===== src/rtl/mem_arb_pkg.sv =====
// Shared encodings and defaults for the SDRAM client arbiter.
// The optional watchdog is enabled with MEM_ARB_WDOG_EN.
package mem_arb_pkg;

  typedef enum logic [1:0] {
    ST_IDLE   = 2'd0,
    ST_ACTIVE = 2'd1,
    ST_DONE   = 2'd2
  } state_t;

  localparam logic [1:0] BANK_PP_A = 2'b01;
  localparam logic [1:0] BANK_PP_B = 2'b10;
  localparam logic [1:0] BANK_PED  = 2'b00;

  localparam int DEF_N_CLI   = 4;
  localparam int DEF_DATA_W  = 14;
  localparam int DEF_TIMEOUT = 4096;

  localparam int ROW_W = 13;
  localparam int MEM_W = 16;

endpackage


===== src/rtl/mem_rr_pick.sv =====
// Combinational round-robin picker: first set request at or above ptr,
// wrapping around to index 0.
module mem_rr_pick
  import mem_arb_pkg::*;
#(
  parameter int N_CLI = DEF_N_CLI,
  parameter int PW    = $clog2(N_CLI)
) (
  input  logic [N_CLI-1:0] req,
  input  logic [PW-1:0]    ptr,
  output logic [PW-1:0]    idx,
  output logic             any
);

  logic [PW-1:0] j;

  // Walk downward so the candidate closest to ptr is written last.
  always_comb begin
    idx = '0;
    any = 1'b0;
    j   = '0;
    for (int k = N_CLI - 1; k >= 0; k--) begin
      j = PW'((int'(ptr) + k) % N_CLI);
      if (req[j]) begin
        idx = j;
        any = 1'b1;
      end
    end
  end

endmodule


===== src/rtl/mem_arbiter.sv =====
// Round-robin SDRAM arbiter with ping-pong frame banks.
// Define MEM_ARB_WDOG_EN to add the burst watchdog and ERR_TIMEOUT.
module mem_arbiter
  import mem_arb_pkg::*;
#(
  parameter int N_CLI   = DEF_N_CLI,
  parameter int DATA_W  = DEF_DATA_W,
  parameter int TIMEOUT = DEF_TIMEOUT
) (
  input  logic                    CLK100,
  input  logic                    RESET,
  input  logic [N_CLI-1:0]        CLI_REQ,
  input  logic [N_CLI-1:0]        CLI_WR,
  input  logic [N_CLI*2-1:0]      CLI_BANK,
  input  logic [N_CLI*ROW_W-1:0]  CLI_ROW,
  input  logic [N_CLI*DATA_W-1:0] CLI_WDATA,
  output logic [DATA_W-1:0]       CLI_RDATA,
  output logic [N_CLI-1:0]        CLI_BUF_EN,
  output logic [N_CLI-1:0]        CLI_DONE,
  input  logic                    FRAME_TICK,
  output logic [1:0]              WR_BANK,
  output logic [1:0]              RD_BANK,
  output logic                    C_READ,
  output logic                    C_WRITE,
  output logic [1:0]              C_BANK,
  output logic [ROW_W-1:0]        C_ROW_ADDRESS,
  output logic [MEM_W-1:0]        DATA_MEM_OUT,
  input  logic [MEM_W-1:0]        DATA_MEM_IN,
  input  logic                    BUF_EN,
  input  logic                    END_OPERATION,
  output logic                    ERR_TIMEOUT
);

  localparam int PW = $clog2(N_CLI);

  state_t             state, state_nx;
  logic [N_CLI-1:0]   pending;
  logic [PW-1:0]      ptr, grant, pick_idx;
  logic               pick_any;
  logic               wr_q;
  logic [1:0]         bank_q;
  logic [ROW_W-1:0]   row_q;
  logic [1:0]         wr_bank;
  logic               active, wdog_hit;
  logic [DATA_W-1:0]  wdata_sel;
  logic               unused_mem_in;

  assign active = (state == ST_ACTIVE);

  mem_rr_pick #(.N_CLI(N_CLI), .PW(PW)) u_pick (
    .req (pending | CLI_REQ),
    .ptr (ptr),
    .idx (pick_idx),
    .any (pick_any)
  );

  always_comb begin
    state_nx = state;
    unique case (state)
      ST_IDLE:   if (pick_any) state_nx = ST_ACTIVE;
      ST_ACTIVE: if (END_OPERATION || wdog_hit) state_nx = ST_DONE;
      ST_DONE:   state_nx = ST_IDLE;
      default:   state_nx = ST_IDLE;
    endcase
  end

  always_ff @(posedge CLK100 or posedge RESET) begin
    if (RESET) begin
      state   <= ST_IDLE;
      pending <= '0;
      ptr     <= '0;
      grant   <= '0;
      wr_q    <= 1'b0;
      bank_q  <= BANK_PED;
      row_q   <= '0;
      wr_bank <= BANK_PP_A;
    end else begin
      state <= state_nx;
      // A fresh request in the DONE cycle survives the clear.
      pending <= (pending & ~CLI_DONE) | CLI_REQ;
      if (state == ST_IDLE && pick_any) begin
        grant  <= pick_idx;
        wr_q   <= CLI_WR[pick_idx];
        bank_q <= CLI_BANK[pick_idx*2 +: 2];
        row_q  <= CLI_ROW[pick_idx*ROW_W +: ROW_W];
      end
      if (state == ST_DONE)
        ptr <= (grant == PW'(N_CLI - 1)) ? '0 : grant + 1'b1;
      if (FRAME_TICK)
        wr_bank <= (wr_bank == BANK_PP_A) ? BANK_PP_B : BANK_PP_A;
    end
  end

  always_comb begin
    CLI_BUF_EN = '0;
    CLI_DONE   = '0;
    for (int i = 0; i < N_CLI; i++) begin
      CLI_BUF_EN[i] = BUF_EN && active && (grant == PW'(i));
      CLI_DONE[i]   = (state == ST_DONE) && (grant == PW'(i));
    end
  end

  assign wdata_sel     = CLI_WDATA[grant*DATA_W +: DATA_W];
  assign C_WRITE       = active && wr_q;
  assign C_READ        = active && !wr_q;
  assign C_BANK        = active ? bank_q : BANK_PED;
  assign C_ROW_ADDRESS = active ? row_q : '0;
  assign DATA_MEM_OUT  = C_WRITE ? MEM_W'(wdata_sel) : '0;
  assign CLI_RDATA     = C_READ ? DATA_MEM_IN[DATA_W-1:0] : '0;
  assign unused_mem_in = ^{DATA_MEM_IN, 1'b0};

  assign WR_BANK = wr_bank;
  assign RD_BANK = (wr_bank == BANK_PP_A) ? BANK_PP_B : BANK_PP_A;

`ifdef MEM_ARB_WDOG_EN
  localparam int CW = $clog2(TIMEOUT + 1);

  logic [CW-1:0] wd_cnt;
  logic          err_q;

  // Fires on the TIMEOUT-th ACTIVE cycle of a burst.
  assign wdog_hit = active && !END_OPERATION &&
                    (wd_cnt == CW'(TIMEOUT - 1));

  always_ff @(posedge CLK100 or posedge RESET) begin
    if (RESET) begin
      wd_cnt <= '0;
      err_q  <= 1'b0;
    end else begin
      wd_cnt <= active ? wd_cnt + 1'b1 : '0;
      if (wdog_hit) err_q <= 1'b1;
    end
  end

  assign ERR_TIMEOUT = err_q;
`else
  localparam int unused_timeout = TIMEOUT;

  assign wdog_hit    = 1'b0;
  assign ERR_TIMEOUT = 1'b0;
`endif

endmodule

===== config.mk =====
export PLATFORM = asap7
export DESIGN_NAME = mem_arbiter
export DESIGN_NICKNAME = d
export VERILOG_FILES = /design/src/rtl/mem_arb_pkg.sv /design/src/rtl/mem_rr_pick.sv /design/src/rtl/mem_arbiter.sv
export SDC_FILE = /design/constraint.sdc
export NUM_CORES = 1
export LEC_CHECK = 0
export BUFFER_PORTS_ARGS = -buffer_cell BUFx2_ASAP7_75t_R
export CAP_MARGIN = 10
export CORE_MARGIN = 2
export CORE_UTILIZATION = 40
export CORNER = BC
export CTS_CLUSTER_SIZE = 25
export DETAILED_ROUTE_END_ITERATION = 6
export PLACE_DENSITY = 0.73
export SLEW_MARGIN = 20
export SYNTH_ARGS = -nofsm -noshare
export SYNTH_HDL_FRONTEND = slang
export SYNTH_SLANG_ARGS = --single-unit

===== constraint.sdc =====
# times in ps, capacitances in fF
create_clock -name CLK100 -period 429 [get_ports CLK100]
set_input_delay 64.35 -clock CLK100 [delete_from_list [all_inputs] [get_ports CLK100]]
set_output_delay 64.35 -clock CLK100 [all_outputs]
set_load 2 [all_outputs]

# [Word-level counts from Yosys, hierarchy flattened]
# Index checks and enable logic that the tools add are counted.
[word_totals] reg_bits=28 latchBits=0 mem_bits_rw=0 romBits=0 wordCells=77 mem_count=0
[classes] n_addsub=4 mul=2 div=0 n_lt_le_gt_ge=5 n_eq_ne=8 shifts=3 mux=27 bitwise=4 reduce_logical=16
[ops] op="56-bit by 7-bit variable part select with 14-bit output" n=1
[ops] op="52-bit by 7-bit variable part select with 13-bit output" n=1
[ops] op="14-bit two-way mux" n=2
[ops] op="2-bit two-way mux" n=9
[ops] op="2-bit by 3-bit < comparator with 1-bit output (second input constant)" n=5
[ops] op="13-bit two-way mux" n=1
[ops] op="1-bit logical AND" n=12
[ops] op="1-bit binary-select mux with 2-bit select" n=5
[ops] op="1-bit two-way mux" n=9
[ops] op="4-bit OR" n=2
[ops] op="8-bit by 4-bit variable part select with 2-bit output" n=1
[ops] op="2-bit by 1-bit == test with 1-bit output (second input constant)" n=3
[ops] op="2-bit == test (second input constant)" n=3
[ops] op="2-bit by 4-bit multiplier with 6-bit output (second input constant)" n=1
[ops] op="2-bit by 3-bit multiplier with 5-bit output (second input constant)" n=1
[ops] op="2-bit by 1-bit adder with 2-bit output (second input constant)" n=2
[ops] op="2-bit adder (second input constant)" n=2
[ops] op="4-bit AND" n=1
[ops] op="2-bit logical NOT" n=2
[ops] op="2-bit inequality test (second input constant)" n=2
[ops] op="4-bit inverter" n=1
[ops] op="2-bit one-hot mux with 2 select lines" n=1
[ops] op="2-bit AND reduction" n=1
[ops] op="1-bit logical NOT" n=1

# [Longest topological paths before layout]
# Gate-level depths: netlist of run 1.
[logic_depth] depth_word=9 depth_mapped=8 depth_no_buf=6

# [Hierarchy]
# Synthesis of run 1 repeated with hierarchy kept, for this count alone.
[hier_totals] cells_unflattened=340 area_unflattened_um2=39.789
[modules_own_cells] module="mem_arbiter" instances=1 cells_each=326 area_per_inst_um2=38.520
[modules_own_cells] module="mem_rr_pick" instances=1 cells_each=14 area_per_inst_um2=1.268

# [Worst setup path after synthesis of run 1]
# Ideal clock, no wire load.
[synth_timing] path_kind="reg2out" start="register state[0]" end="output port DATA_MEM_OUT[0]" arrival_time_ps=182.5 required_ps=364.6 setup_slack_ps=182.1 stages_incl_launch_ff=6 n_path_buf=1 cell_sequence="DFFASRHQNx1 -> INVx1 -> NAND2x1 -> NOR2x1 -> BUFx2 -> OA211x2"
[synth_between] elab_chain_cells=3
[synth_lines] element="start, declared" line_no="mem_arbiter.sv:36" source="state_t state, state_nx;"
[synth_lines] element="start signal, assigned" line_no="mem_arbiter.sv:78" source="state <= state_nx;"
[synth_lines] element="2-bit by 1-bit == test with 1-bit output" line_no="mem_arbiter.sv:48" source="assign active = (state == ST_ACTIVE);"
[synth_lines] element="1-bit logical AND" line_no="mem_arbiter.sv:104" source="assign C_WRITE = active && wr_q;"
[synth_lines] element="net C_WRITE" line_no="mem_arbiter.sv:24" source="output logic C_WRITE,"
[synth_lines] element="14-bit two-way mux" line_no="mem_arbiter.sv:108" source="assign DATA_MEM_OUT = C_WRITE ? MEM_W'(wdata_sel) : '0;"
[synth_lines] element="end, declared" line_no="mem_arbiter.sv:27" source="output logic [MEM_W-1:0] DATA_MEM_OUT,"
# The timed path passes the listed nets, and every way through them passes these cells.

# [Worst setup path after layout of run 1]
[layout_timing] start="register state[0]" end="output port DATA_MEM_OUT[4]"
[layout_between] elab_chain_cells=3
[layout_lines] element="2-bit by 1-bit == test with 1-bit output" line_no="mem_arbiter.sv:48"
[layout_lines] element="1-bit logical AND" line_no="mem_arbiter.sv:104"
[layout_lines] element="14-bit two-way mux" line_no="mem_arbiter.sv:108"
# Every way passes these cells.

==> results.cfg, run 1 <==
[floorplan]
rows = 37
fp.dieW_um = 14.33
coreArea_um2 = 102.5
dieArea_um2 = 205.4
start_util_pct = 41.66
io_pins = 205
fp.dieH_um = 14.33

[pwr]
power_leakage_uw = 0.03280
vdd_drop_max_uv = 5037
power_density_nw_per_um2 = 17590

[hold_path]
hold_path_end = state[0]$_DFFE_PP0P_
whs_path_depth = 2
hold_class = in2reg
min_from = END_OPERATION

[cts]
clkSinkCount = 28
ctsRootBufferMaster = BUFx2
worstSkewPairLatency_ps = 39
cts.repair.resized = 0
cts_buffers = 3
cts_tree = done
clockBufferDepth = 2
cts-hold-fix-buffers = 0
postCtsSetupBuffers = 0
clk_pin_slew_worst_paths_ps = 36
htreeDepth = 1

[global_routing]
gr-usage-all-layers_pct = 8.065
grt_max_degree = 35
grt_pass1_wl_um = 2176
grt_pass1_vias = 4042
overflow = 0

[worst_setup_path]
path_max_fanout = 15
slowest_stage = DFFASRHQNx1
cp-start-kind = register
cp.required_ps = 365
critPathTopFamily = simple AND/OR/NAND/NOR gates
cp-end-kind = primary output
r2r_end = row_q[5]$_DFFE_PP0P_
reg2reg_depth = 5
slowest_delay_ps = 58
crit_path_cell_trace = INVx1, NAND2x1, NOR2x1, OA211x2, BUFx2
cp_data_arrival_time_ps = 307
reg2reg_from = pending[1]$_DFF_PP0_
worstSetupPathType = reg2out
path_buf_inv = 2
regToRegSetupSlack_ps = 167

[logic_synthesis]
synth.largest_area_cell = DFFASRHQNx1
synth_cells = 349
ys_ff_latch = 28
synth_ff_type = DFFASRHQNx1
yosys_warnings = 1
yosys-top-cells-area = DFFASRHQNx1 25%, AND2x2 10%, AND4x1 8.4%
ys_types = 30
seq_area_frac_synth_pct = 24.85
avgSynthCellArea_um2 = 0.1224
syn_area_um2 = 42.71
yosys-top-cells-count = 49 x AND2x2, 40 x AO21x1, 35 x AND4x1
synth_most_common_cell = AND2x2
yosysTopAreaCellShare_pct = 24.85
async_flop_share_pct = 100.0

[sta]
finClkSkew_ps = 4.950
drv_slew = 0
max_freq_ghz = 2.696
slew_headroom_pct = 44.12
period_needed_ps = 370.9
tns_ps = 0
worst_pin_slew_ps = 178.8
setup_viol = 0
finalHoldViolations = 0
rsz0062_at_grt = false
fin_crit_sh_pct = 86.45

[flow_run]
maxCapViolations = 0

[routing]
wirelength_um = 1453
wl_per_cell_um = 2.332
vias_per_cell = 6.825
drcViolationCount = 0
dr.pass1.iters = 2
drt-initial-drc-count = 51
ant_nets = 0
vias = 4252

[placement]
io_buffer_count = 199
dp_hpwl_um = 1200
globalplace.congestion = 0.5741

[run_status]
status = complete, no violations

[finish]
utilization_pct = 56.87
final_nets = 695
drive_above_1_share_pct = 57.92
area_delta_synth_final_pct = 36.50
nFillCells = 587
antennaDiodeCount = 0
[worst register-to-register path, stage by stage (launching register included)]
cell and delay [ps]:
DFFASRHQNx1 61, AND4x2 49, AO21x1 19, BUFx3 27
NOR3x1 57, AO221x2 46
[per-stage QoR]
step | power, uW | setup WS, ps | cells | cell area (um^2) | hold WS [ps]
3_5_place_dp | 980.3 | 107.4 | 619 | 57.90 | 40.36
2_1_floorplan | 854.0 | 182.1 | 378 | 43.97 | 38.66
5_1_grt | 1070 | 45.43 | 623 | 58.29 | 25.07
4_1_cts | 1031 | 59.17 | 623 | 58.29 | 27.22
3_3_place_gp | 973.5 | 109.8 | 619 | 57.90 | 39.78
6_report | 1026 | 58.14 | 623 | 58.29 | 26.66
[sequential cells by signal, indices dropped and copies added, names as in the netlist]
register	flops
wr_q	1
ptr	2
row_q	13
WR_BANK	2
grant	2
pending	4
bank_q	2
state	2
[cell type report]
| class | count | area (um^2) | area share (%) |
|---|---|---|---|
| Clock buffer | 4 | 0.3937 | 0.6753 |
| Inverter | 26 | 1.181 | 2.026 |
| Multi-Input combinational cell | 259 | 27.91 | 47.87 |
| Sequential cell | 28 | 10.61 | 18.21 |
| Tap cell | 74 | 2.158 | 3.702 |
| Tie cell | 31 | 1.356 | 2.326 |
| Timing Repair Buffer | 201 | 14.68 | 25.19 |
[placed cells by master (no fill, tap or decap), types with 8 or more instances in the layout]
cell / count
AOI221x1: 8
OAI21x1: 9
INVx1: 24
AOI21x1: 10
OA21x2: 17
AND3x1: 15
TIEHIx1: 28
AND4x1: 35
AO21x1: 40
OR2x2: 14
AND2x2: 49
DFFASRHQNx1: 28
OA31x2: 9
OA211x2: 17
NOR2x1: 10
AOI211x1: 8
BUFx2: 202
[per-layer routing]
metal  wire, um  part of all wire, %  vias up  GRT usage, %
M7            0                    0        -             0
M6            0                    0        0             0
M5          106                  7.3        0         3.759
M4          278                   19      105         7.369
M3          585                   40      375         13.67
M2          482                   33     2136         15.45
M1            -                    -     1636             -
[power breakdown]
group,switching (uW),internal [uW]
combinational,391,376
sequential,43.9,164
clock,30.2,20.2
[worst max path at each step]
stage | from | to | slack, ps | cells after the start
3_3_place_gp | state[0]$_DFFE_PP0P_ | DATA_MEM_OUT[7] | 110 | 5
5_1_grt | state[0]$_DFFE_PP0P_ | DATA_MEM_OUT[4] | 45 | 5
6_report | state[0]$_DFFE_PP0P_ | DATA_MEM_OUT[4] | 58 | 5
3_5_place_dp | state[0]$_DFFE_PP0P_ | DATA_MEM_OUT[4] | 107 | 5
4_1_cts | state[0]$_DFFE_PP0P_ | DATA_MEM_OUT[4] | 59 | 5
2_1_floorplan | state[0]$_DFFE_PP0P_ | DATA_MEM_OUT[0] | 182 | 5
[cell families after synthesis]
family / Yosys count / synth area share [%]
buffers and inverters: 60 / 9.594
flip-flops: 28 / 24.85
AO/OA/AOI/OAI: 126 / 36.63
other: 2 / 0.2048
AND/OR/NAND/NOR: 133 / 28.71
(Power assumes the default switching activity.)
==> inputs of run 2 (changes only) <==
--- a/config.mk
+++ b/config.mk
@@ -7,12 +7,14 @@
 export LEC_CHECK = 0
 export BUFFER_PORTS_ARGS = -buffer_cell BUFx2_ASAP7_75t_R
 export CAP_MARGIN = 10
+export CELL_PAD_IN_SITES_DETAIL_PLACEMENT = 1
+export CELL_PAD_IN_SITES_GLOBAL_PLACEMENT = 1
 export CORE_MARGIN = 2
-export CORE_UTILIZATION = 40
+export CORE_UTILIZATION = 35
 export CORNER = BC
 export CTS_CLUSTER_SIZE = 25
 export DETAILED_ROUTE_END_ITERATION = 6
-export PLACE_DENSITY = 0.73
+export PLACE_DENSITY = 0.86
 export SLEW_MARGIN = 20
 export SYNTH_ARGS = -nofsm -noshare
 export SYNTH_HDL_FRONTEND = slang
==> run 2 against run 1 <==
  * First-iteration DRC count is 76% higher
  * Wire length grew 7.1%
  * Total power increased by 1.0%
  * Setup slack better by 5.9 ps
  * Worst hold slack better by 0.26 ps
  * Critical endpoint is now DATA_MEM_OUT[2]
  * Largest power group unchanged
  * Highest routed layer unchanged
==> results.cfg, run 2 (synthesis results as in run 1) <==
[routing]
vias_per_cell = 6.771
wirelength_um = 1556
m2Wirelength_um = 501
wl_per_cell_um = 2.474
dr.pass1.iters = 4
vias = 4259
ant_nets = 0
drcViolationCount = 0
drt-initial-drc-count = 90
routed-wl-m4_um = 275
wl_m3_um = 645

[sta]
finClkSkew_ps = 3.005
drv_slew = 0
rsz0062_at_grt = false
tns_ps = 0
slew_headroom_pct = 44.01
finalHoldViolations = 0
max_freq_ghz = 2.740
worst_pin_slew_ps = 179.2
setup_viol = 0
period_needed_ps = 365.0
fin_crit_sh_pct = 85.08
worst_slack_ps = 64.00

[cts]
ctsRootBufferMaster = BUFx4
htreeDepth = 1
postCtsSetupBuffers = 0
clkSinkCount = 28
cts_tree = done
clockBufferDepth = 2
cts.repair.resized = 0
clk_pin_slew_worst_paths_ps = 22
cts-hold-fix-buffers = 0
worstSkewPairLatency_ps = 42
cts_buffers = 3

[floorplan]
coreArea_um2 = 118.4
rows = 40
dieArea_um2 = 226.4
fp.dieH_um = 15.05
io_pins = 205
start_util_pct = 36.07
fp.dieW_um = 15.05

[worst_setup_path]
cp-end-kind = primary output
slowest_stage = DFFASRHQNx1
slowest_delay_ps = 55
cp_data_arrival_time_ps = 301
crit_path_cell_trace = INVx1, NAND2x1, NOR2x1, OA211x2, BUFx2
worstSetupPathType = reg2out
critPathTopFamily = simple AND/OR/NAND/NOR gates
path_buf_inv = 2
path_max_fanout = 15
cp-start-kind = register
cp.required_ps = 365

[global_routing]
grt_max_degree = 35
overflow = 0
grt_pass1_vias = 4192
gr-usage-all-layers_pct = 7.928
grt_pass1_wl_um = 2321

[finish]
regMostFlops = row_q
final_nets = 695
layout_commonest_cell = BUFx2
drive_above_1_share_pct = 57.92
largest_reg_flops = 13
area_delta_synth_final_pct = 37.11
layout_common_cells = 199 x BUFx2, 49 x AND2x2, 40 x AO21x1, 35 x AND4x1
top_regs = row_q: 13 flops, pending: 4 flops
antennaDiodeCount = 0

[placement]
dp_slack_ps = 108.6
io_buffer_count = 199
dp_hpwl_um = 1308
globalplace.congestion = 0.5465

[run_status]
status = complete, no violations

[pwr]
power_density_nw_per_um2 = 17690
vdd_drop_max_uv = 7551
total_power_uw = 1036
power_leakage_uw = 0.03290

[flow_run]
maxCapViolations = 0

[hold_path]
hold_class = in2reg
[run 2: cell type report]
type                       instances  area, um^2
clock buffer                       4      0.4811
timing repair buffer             201       14.68
fill                             882       59.84
inverter                          26       1.181
multi-input combinational        259       27.91
sequential                        28       10.61
tie                               31       1.356
tap                               80       2.333
[run 2: final timing paths]
check / start / end / slack (ps) / depth (start not counted)
hold reg to reg: WR_BANK[1]$_DFFE_PP0P_ / WR_BANK[1]$_DFFE_PP0P_ / 42 / 1
hold / removal: END_OPERATION / state[0]$_DFFE_PP0P_ / 27 / 2
max in group asynchronous: RESET / WR_BANK[0]$_DFFE_PP1P_ / 306 / 2
min in group asynchronous: RESET / bank_q[1]$_DFFE_PP0P_ / 65 / 2
setup reg to reg: pending[1]$_DFF_PP0_ / row_q[6]$_DFFE_PP0P_ / 170 / 5
setup / recovery: state[0]$_DFFE_PP0P_ / DATA_MEM_OUT[2] / 64 / 5
[run 2: per-layer routing]
metal	vias to the layer above	track usage, %	part of all wire, %
M6	0	0	0
M2	2220	13.97	32
M1	1636	-	-
M4	95	7.118	18
M5	0	4.142	8.5
M7	-	0	0
M3	308	14.26	41
[run 2: per-stage QoR]
| step | utilization (%) | cell area (um^2) | hold WS (ps) | instances |
|---|---|---|---|---|
| 3_3_place_gp | 49.05 | 58.07 | 39.78 | 625 |
| 4_1_cts | 49.46 | 58.55 | 26.82 | 629 |
| 6_report | 49.46 | 58.55 | 26.92 | 629 |
| 5_1_grt | 49.46 | 58.55 | 25.34 | 629 |
| 3_5_place_dp | 49.05 | 58.07 | 41.68 | 625 |
| 2_1_floorplan | - | 43.97 | 38.66 | 378 |
[run 2: worst register-to-register path: cells and delay by family (launching register included)]
family / cells / stage delay (ps)
compound gates: 4 / 145
simple gates: 1 / 41
flops: 1 / 60
[run 2: report_power, final]
part	switching [uW]	internal (uW)	total, uW
sequential	43.8	164	208
combinational	394	376	770
clock	30.3	27.4	57.8
==> inputs of run 3 (changes only) <==
--- a/config.mk
+++ b/config.mk
@@ -10,11 +10,12 @@
 export CELL_PAD_IN_SITES_DETAIL_PLACEMENT = 1
 export CELL_PAD_IN_SITES_GLOBAL_PLACEMENT = 1
 export CORE_MARGIN = 2
-export CORE_UTILIZATION = 35
+export CORE_UTILIZATION = 33
 export CORNER = BC
 export CTS_CLUSTER_SIZE = 25
 export DETAILED_ROUTE_END_ITERATION = 6
-export PLACE_DENSITY = 0.86
+export GPL_ROUTABILITY_DRIVEN = 0
+export PLACE_DENSITY = 0.82
 export SLEW_MARGIN = 20
 export SYNTH_ARGS = -nofsm -noshare
 export SYNTH_HDL_FRONTEND = slang
==> constraint.sdc (replaced) <==
# times in ps, capacitances in fF
create_clock -name CLK100 -period 360 [get_ports CLK100]
set_input_delay 18 -clock CLK100 [delete_from_list [all_inputs] [get_ports CLK100]]
set_output_delay 18 -clock CLK100 [all_outputs]
set_load 2 [all_outputs]
==> run 3 against run 2 <==
  * Non-clock buffer count up 34
  * Count of clock-buffer cells in the layout stayed put
  * Sequential share of layout area fell by 0.77 points
  * Utilization shrank 0.53 points
  * Die area rose by 4.4%
  * Setup slack got worse by 27 ps
  * Clock skew about the same
  * Sequential power up 17%
  * Largest cell class unchanged
  * Largest power group unchanged
==> results.cfg, run 3 (synthesis results as in run 1) <==
[run_status]
status = complete, no violations

[placement]
placed_cells = 630
io_buffer_count = 199
dp_hpwl_um = 1347

[finish]
drive_above_1_share_pct = 60.38
area_delta_synth_final_pct = 43.15
largest_reg_flops = 13
top_regs = row_q: 13 flops, pending: 4 flops
final_nets = 729
layout_common_cells = 230 x BUFx2, 49 x AND2x2, 40 x AO21x1, 35 x AND4x1
regMostFlops = row_q
antennaDiodeCount = 0
utilization_pct = 48.93
instances_no_fill = 665
layout_commonest_cell = BUFx2

[floorplan]
fp.dieH_um = 15.38
coreArea_um2 = 124.9
start_util_pct = 34.18
rows = 41
fp.dieW_um = 15.38
dieArea_um2 = 236.4
io_pins = 205

[worst_setup_path]
r2r_end = row_q[9]$_DFFE_PP0P_
cp-start-kind = register
cp_data_arrival_time_ps = 305
slowest_delay_ps = 55
reg2reg_depth = 7
path_max_fanout = 15
reg2reg_from = pending[1]$_DFF_PP0_
slowest_stage = DFFASRHQNx1
regToRegSetupSlack_ps = 74
cp.required_ps = 342
cp-end-kind = primary output
worstSetupPathType = reg2out
crit_path_cell_trace = INVx1, NAND2x1, NOR2x1, OA211x2, BUFx2

[pwr]
power_density_nw_per_um2 = 21110
power_leakage_uw = 0.03465
vdd_drop_max_uv = 9734

[sta]
fin_crit_sh_pct = 89.81
drv_slew = 0
worst_pin_slew_ps = 181.1
slew_headroom_pct = 43.41
tns_ps = 0
setup_viol = 0
period_needed_ps = 323.3
finalHoldViolations = 0
max_freq_ghz = 3.093
finClkSkew_ps = 2.997
rsz0062_at_grt = false

[cts]
cts_buffers = 3
postCtsSetupBuffers = 0
clockBufferDepth = 2
ctsRootBufferMaster = BUFx4
htreeDepth = 1
cts_tree = done
clk_pin_slew_worst_paths_ps = 23
clkSinkCount = 28
worstSkewPairLatency_ps = 42

[hold_path]
min_from = CLI_REQ[2]
hold_class = in2reg
whs_path_depth = 4
hold_path_end = pending[2]$_DFF_PP0_

[routing]
drcViolationCount = 0
dr.pass1.iters = 4
ant_nets = 0
vias = 4339
drt-initial-drc-count = 74
wl_per_cell_um = 2.450
wirelength_um = 1629
vias_per_cell = 6.525

[global_routing]
gr-usage-all-layers_pct = 8.140
grt_pass1_wl_um = 2441
grt_pass1_vias = 4499
overflow = 0
grt_max_degree = 34

[flow_run]
maxCapViolations = 0
## run 3: cell count changes in the layout (fill, tap and decap cells not counted)
cell / previous run / this run
BUFx2: 199 / 230
BUFx3: 2 / 5
## run 3: worst max-delay path by stage
stage / from / end / slack [ps] / cells past startpoint
after detailed placement: state[0]$_DFFE_PP0P_ / DATA_MEM_OUT[5] / 82 / 5
final: state[0]$_DFFE_PP0P_ / DATA_MEM_OUT[5] / 37 / 5
after global routing: state[0]$_DFFE_PP0P_ / DATA_MEM_OUT[7] / 21 / 5
after CTS: state[0]$_DFFE_PP0P_ / DATA_MEM_OUT[5] / 33 / 5
after global placement: state[0]$_DFFE_PP0P_ / DATA_MEM_OUT[5] / 88 / 5
after floorplan: pending[1]$_DFF_PP0_ / row_q[6]$_DFFE_PP0P_ / 141 / 7
## run 3: per-layer routing
metal | wire [um] | global-route usage [%] | part of all wire, %
M3 | 703 | 15.17 | 43
M7 | 0 | 0 | 0
M6 | 0 | 0 | 0
M4 | 289 | 7.011 | 18
M2 | 509 | 14.56 | 31
M5 | 125 | 3.606 | 7.7
## run 3: final cells by class
class                           instances  area [um^2]
Clock buffer                            4       0.4811
Fill cell                             974        63.80
Inverter                               26        1.181
Multi-Input combinational cell        259        27.91
Sequential cell                        28        10.61
Tap cell                               82        2.391
Tie cell                               31        1.356
Timing Repair Buffer                  235        17.20
## run 3: repair_timing
| item | 4_1_cts | 5_1_grt |
|---|---|---|
| hold buffers | 31 | 0 |
| endpoints found under the hold margin | 16 | 0 |
| gates resized for setup | 0 | 0 |
| endpoints found under the setup margin | 0 | 0 |
## run 3: per-stage QoR
stage / total power (uW) / setup slack (ps) / cell area, um^2 / hold WS [ps]
global placement: 1169 / 87.94 / 58.39 / 27.47
CTS: 1304 / 33.13 / 61.13 / 1.829
detailed placement: 1185 / 82.50 / 58.39 / 27.57
floorplan: 1018 / 141.0 / 43.97 / 13.30
finish: 1291 / 36.70 / 61.13 / 1.888
global route: 1352 / 20.95 / 61.13 / 1.804
## run 3: worst max-delay path, delay by kind of cell (launching register included)
kind                   cells  cell delay (ps)
AND/OR/NAND/NOR            2              102
flip-flops                 1               55
buffers and inverters      2               55
AO/OA/AOI/OAI              1               46
## run 3: power by group
part | total [uW] | internal [uW] | switching, uW
sequential | 244 | 195 | 48.7
clock | 68.9 | 32.7 | 36.2
combinational | 978 | 490 | 488
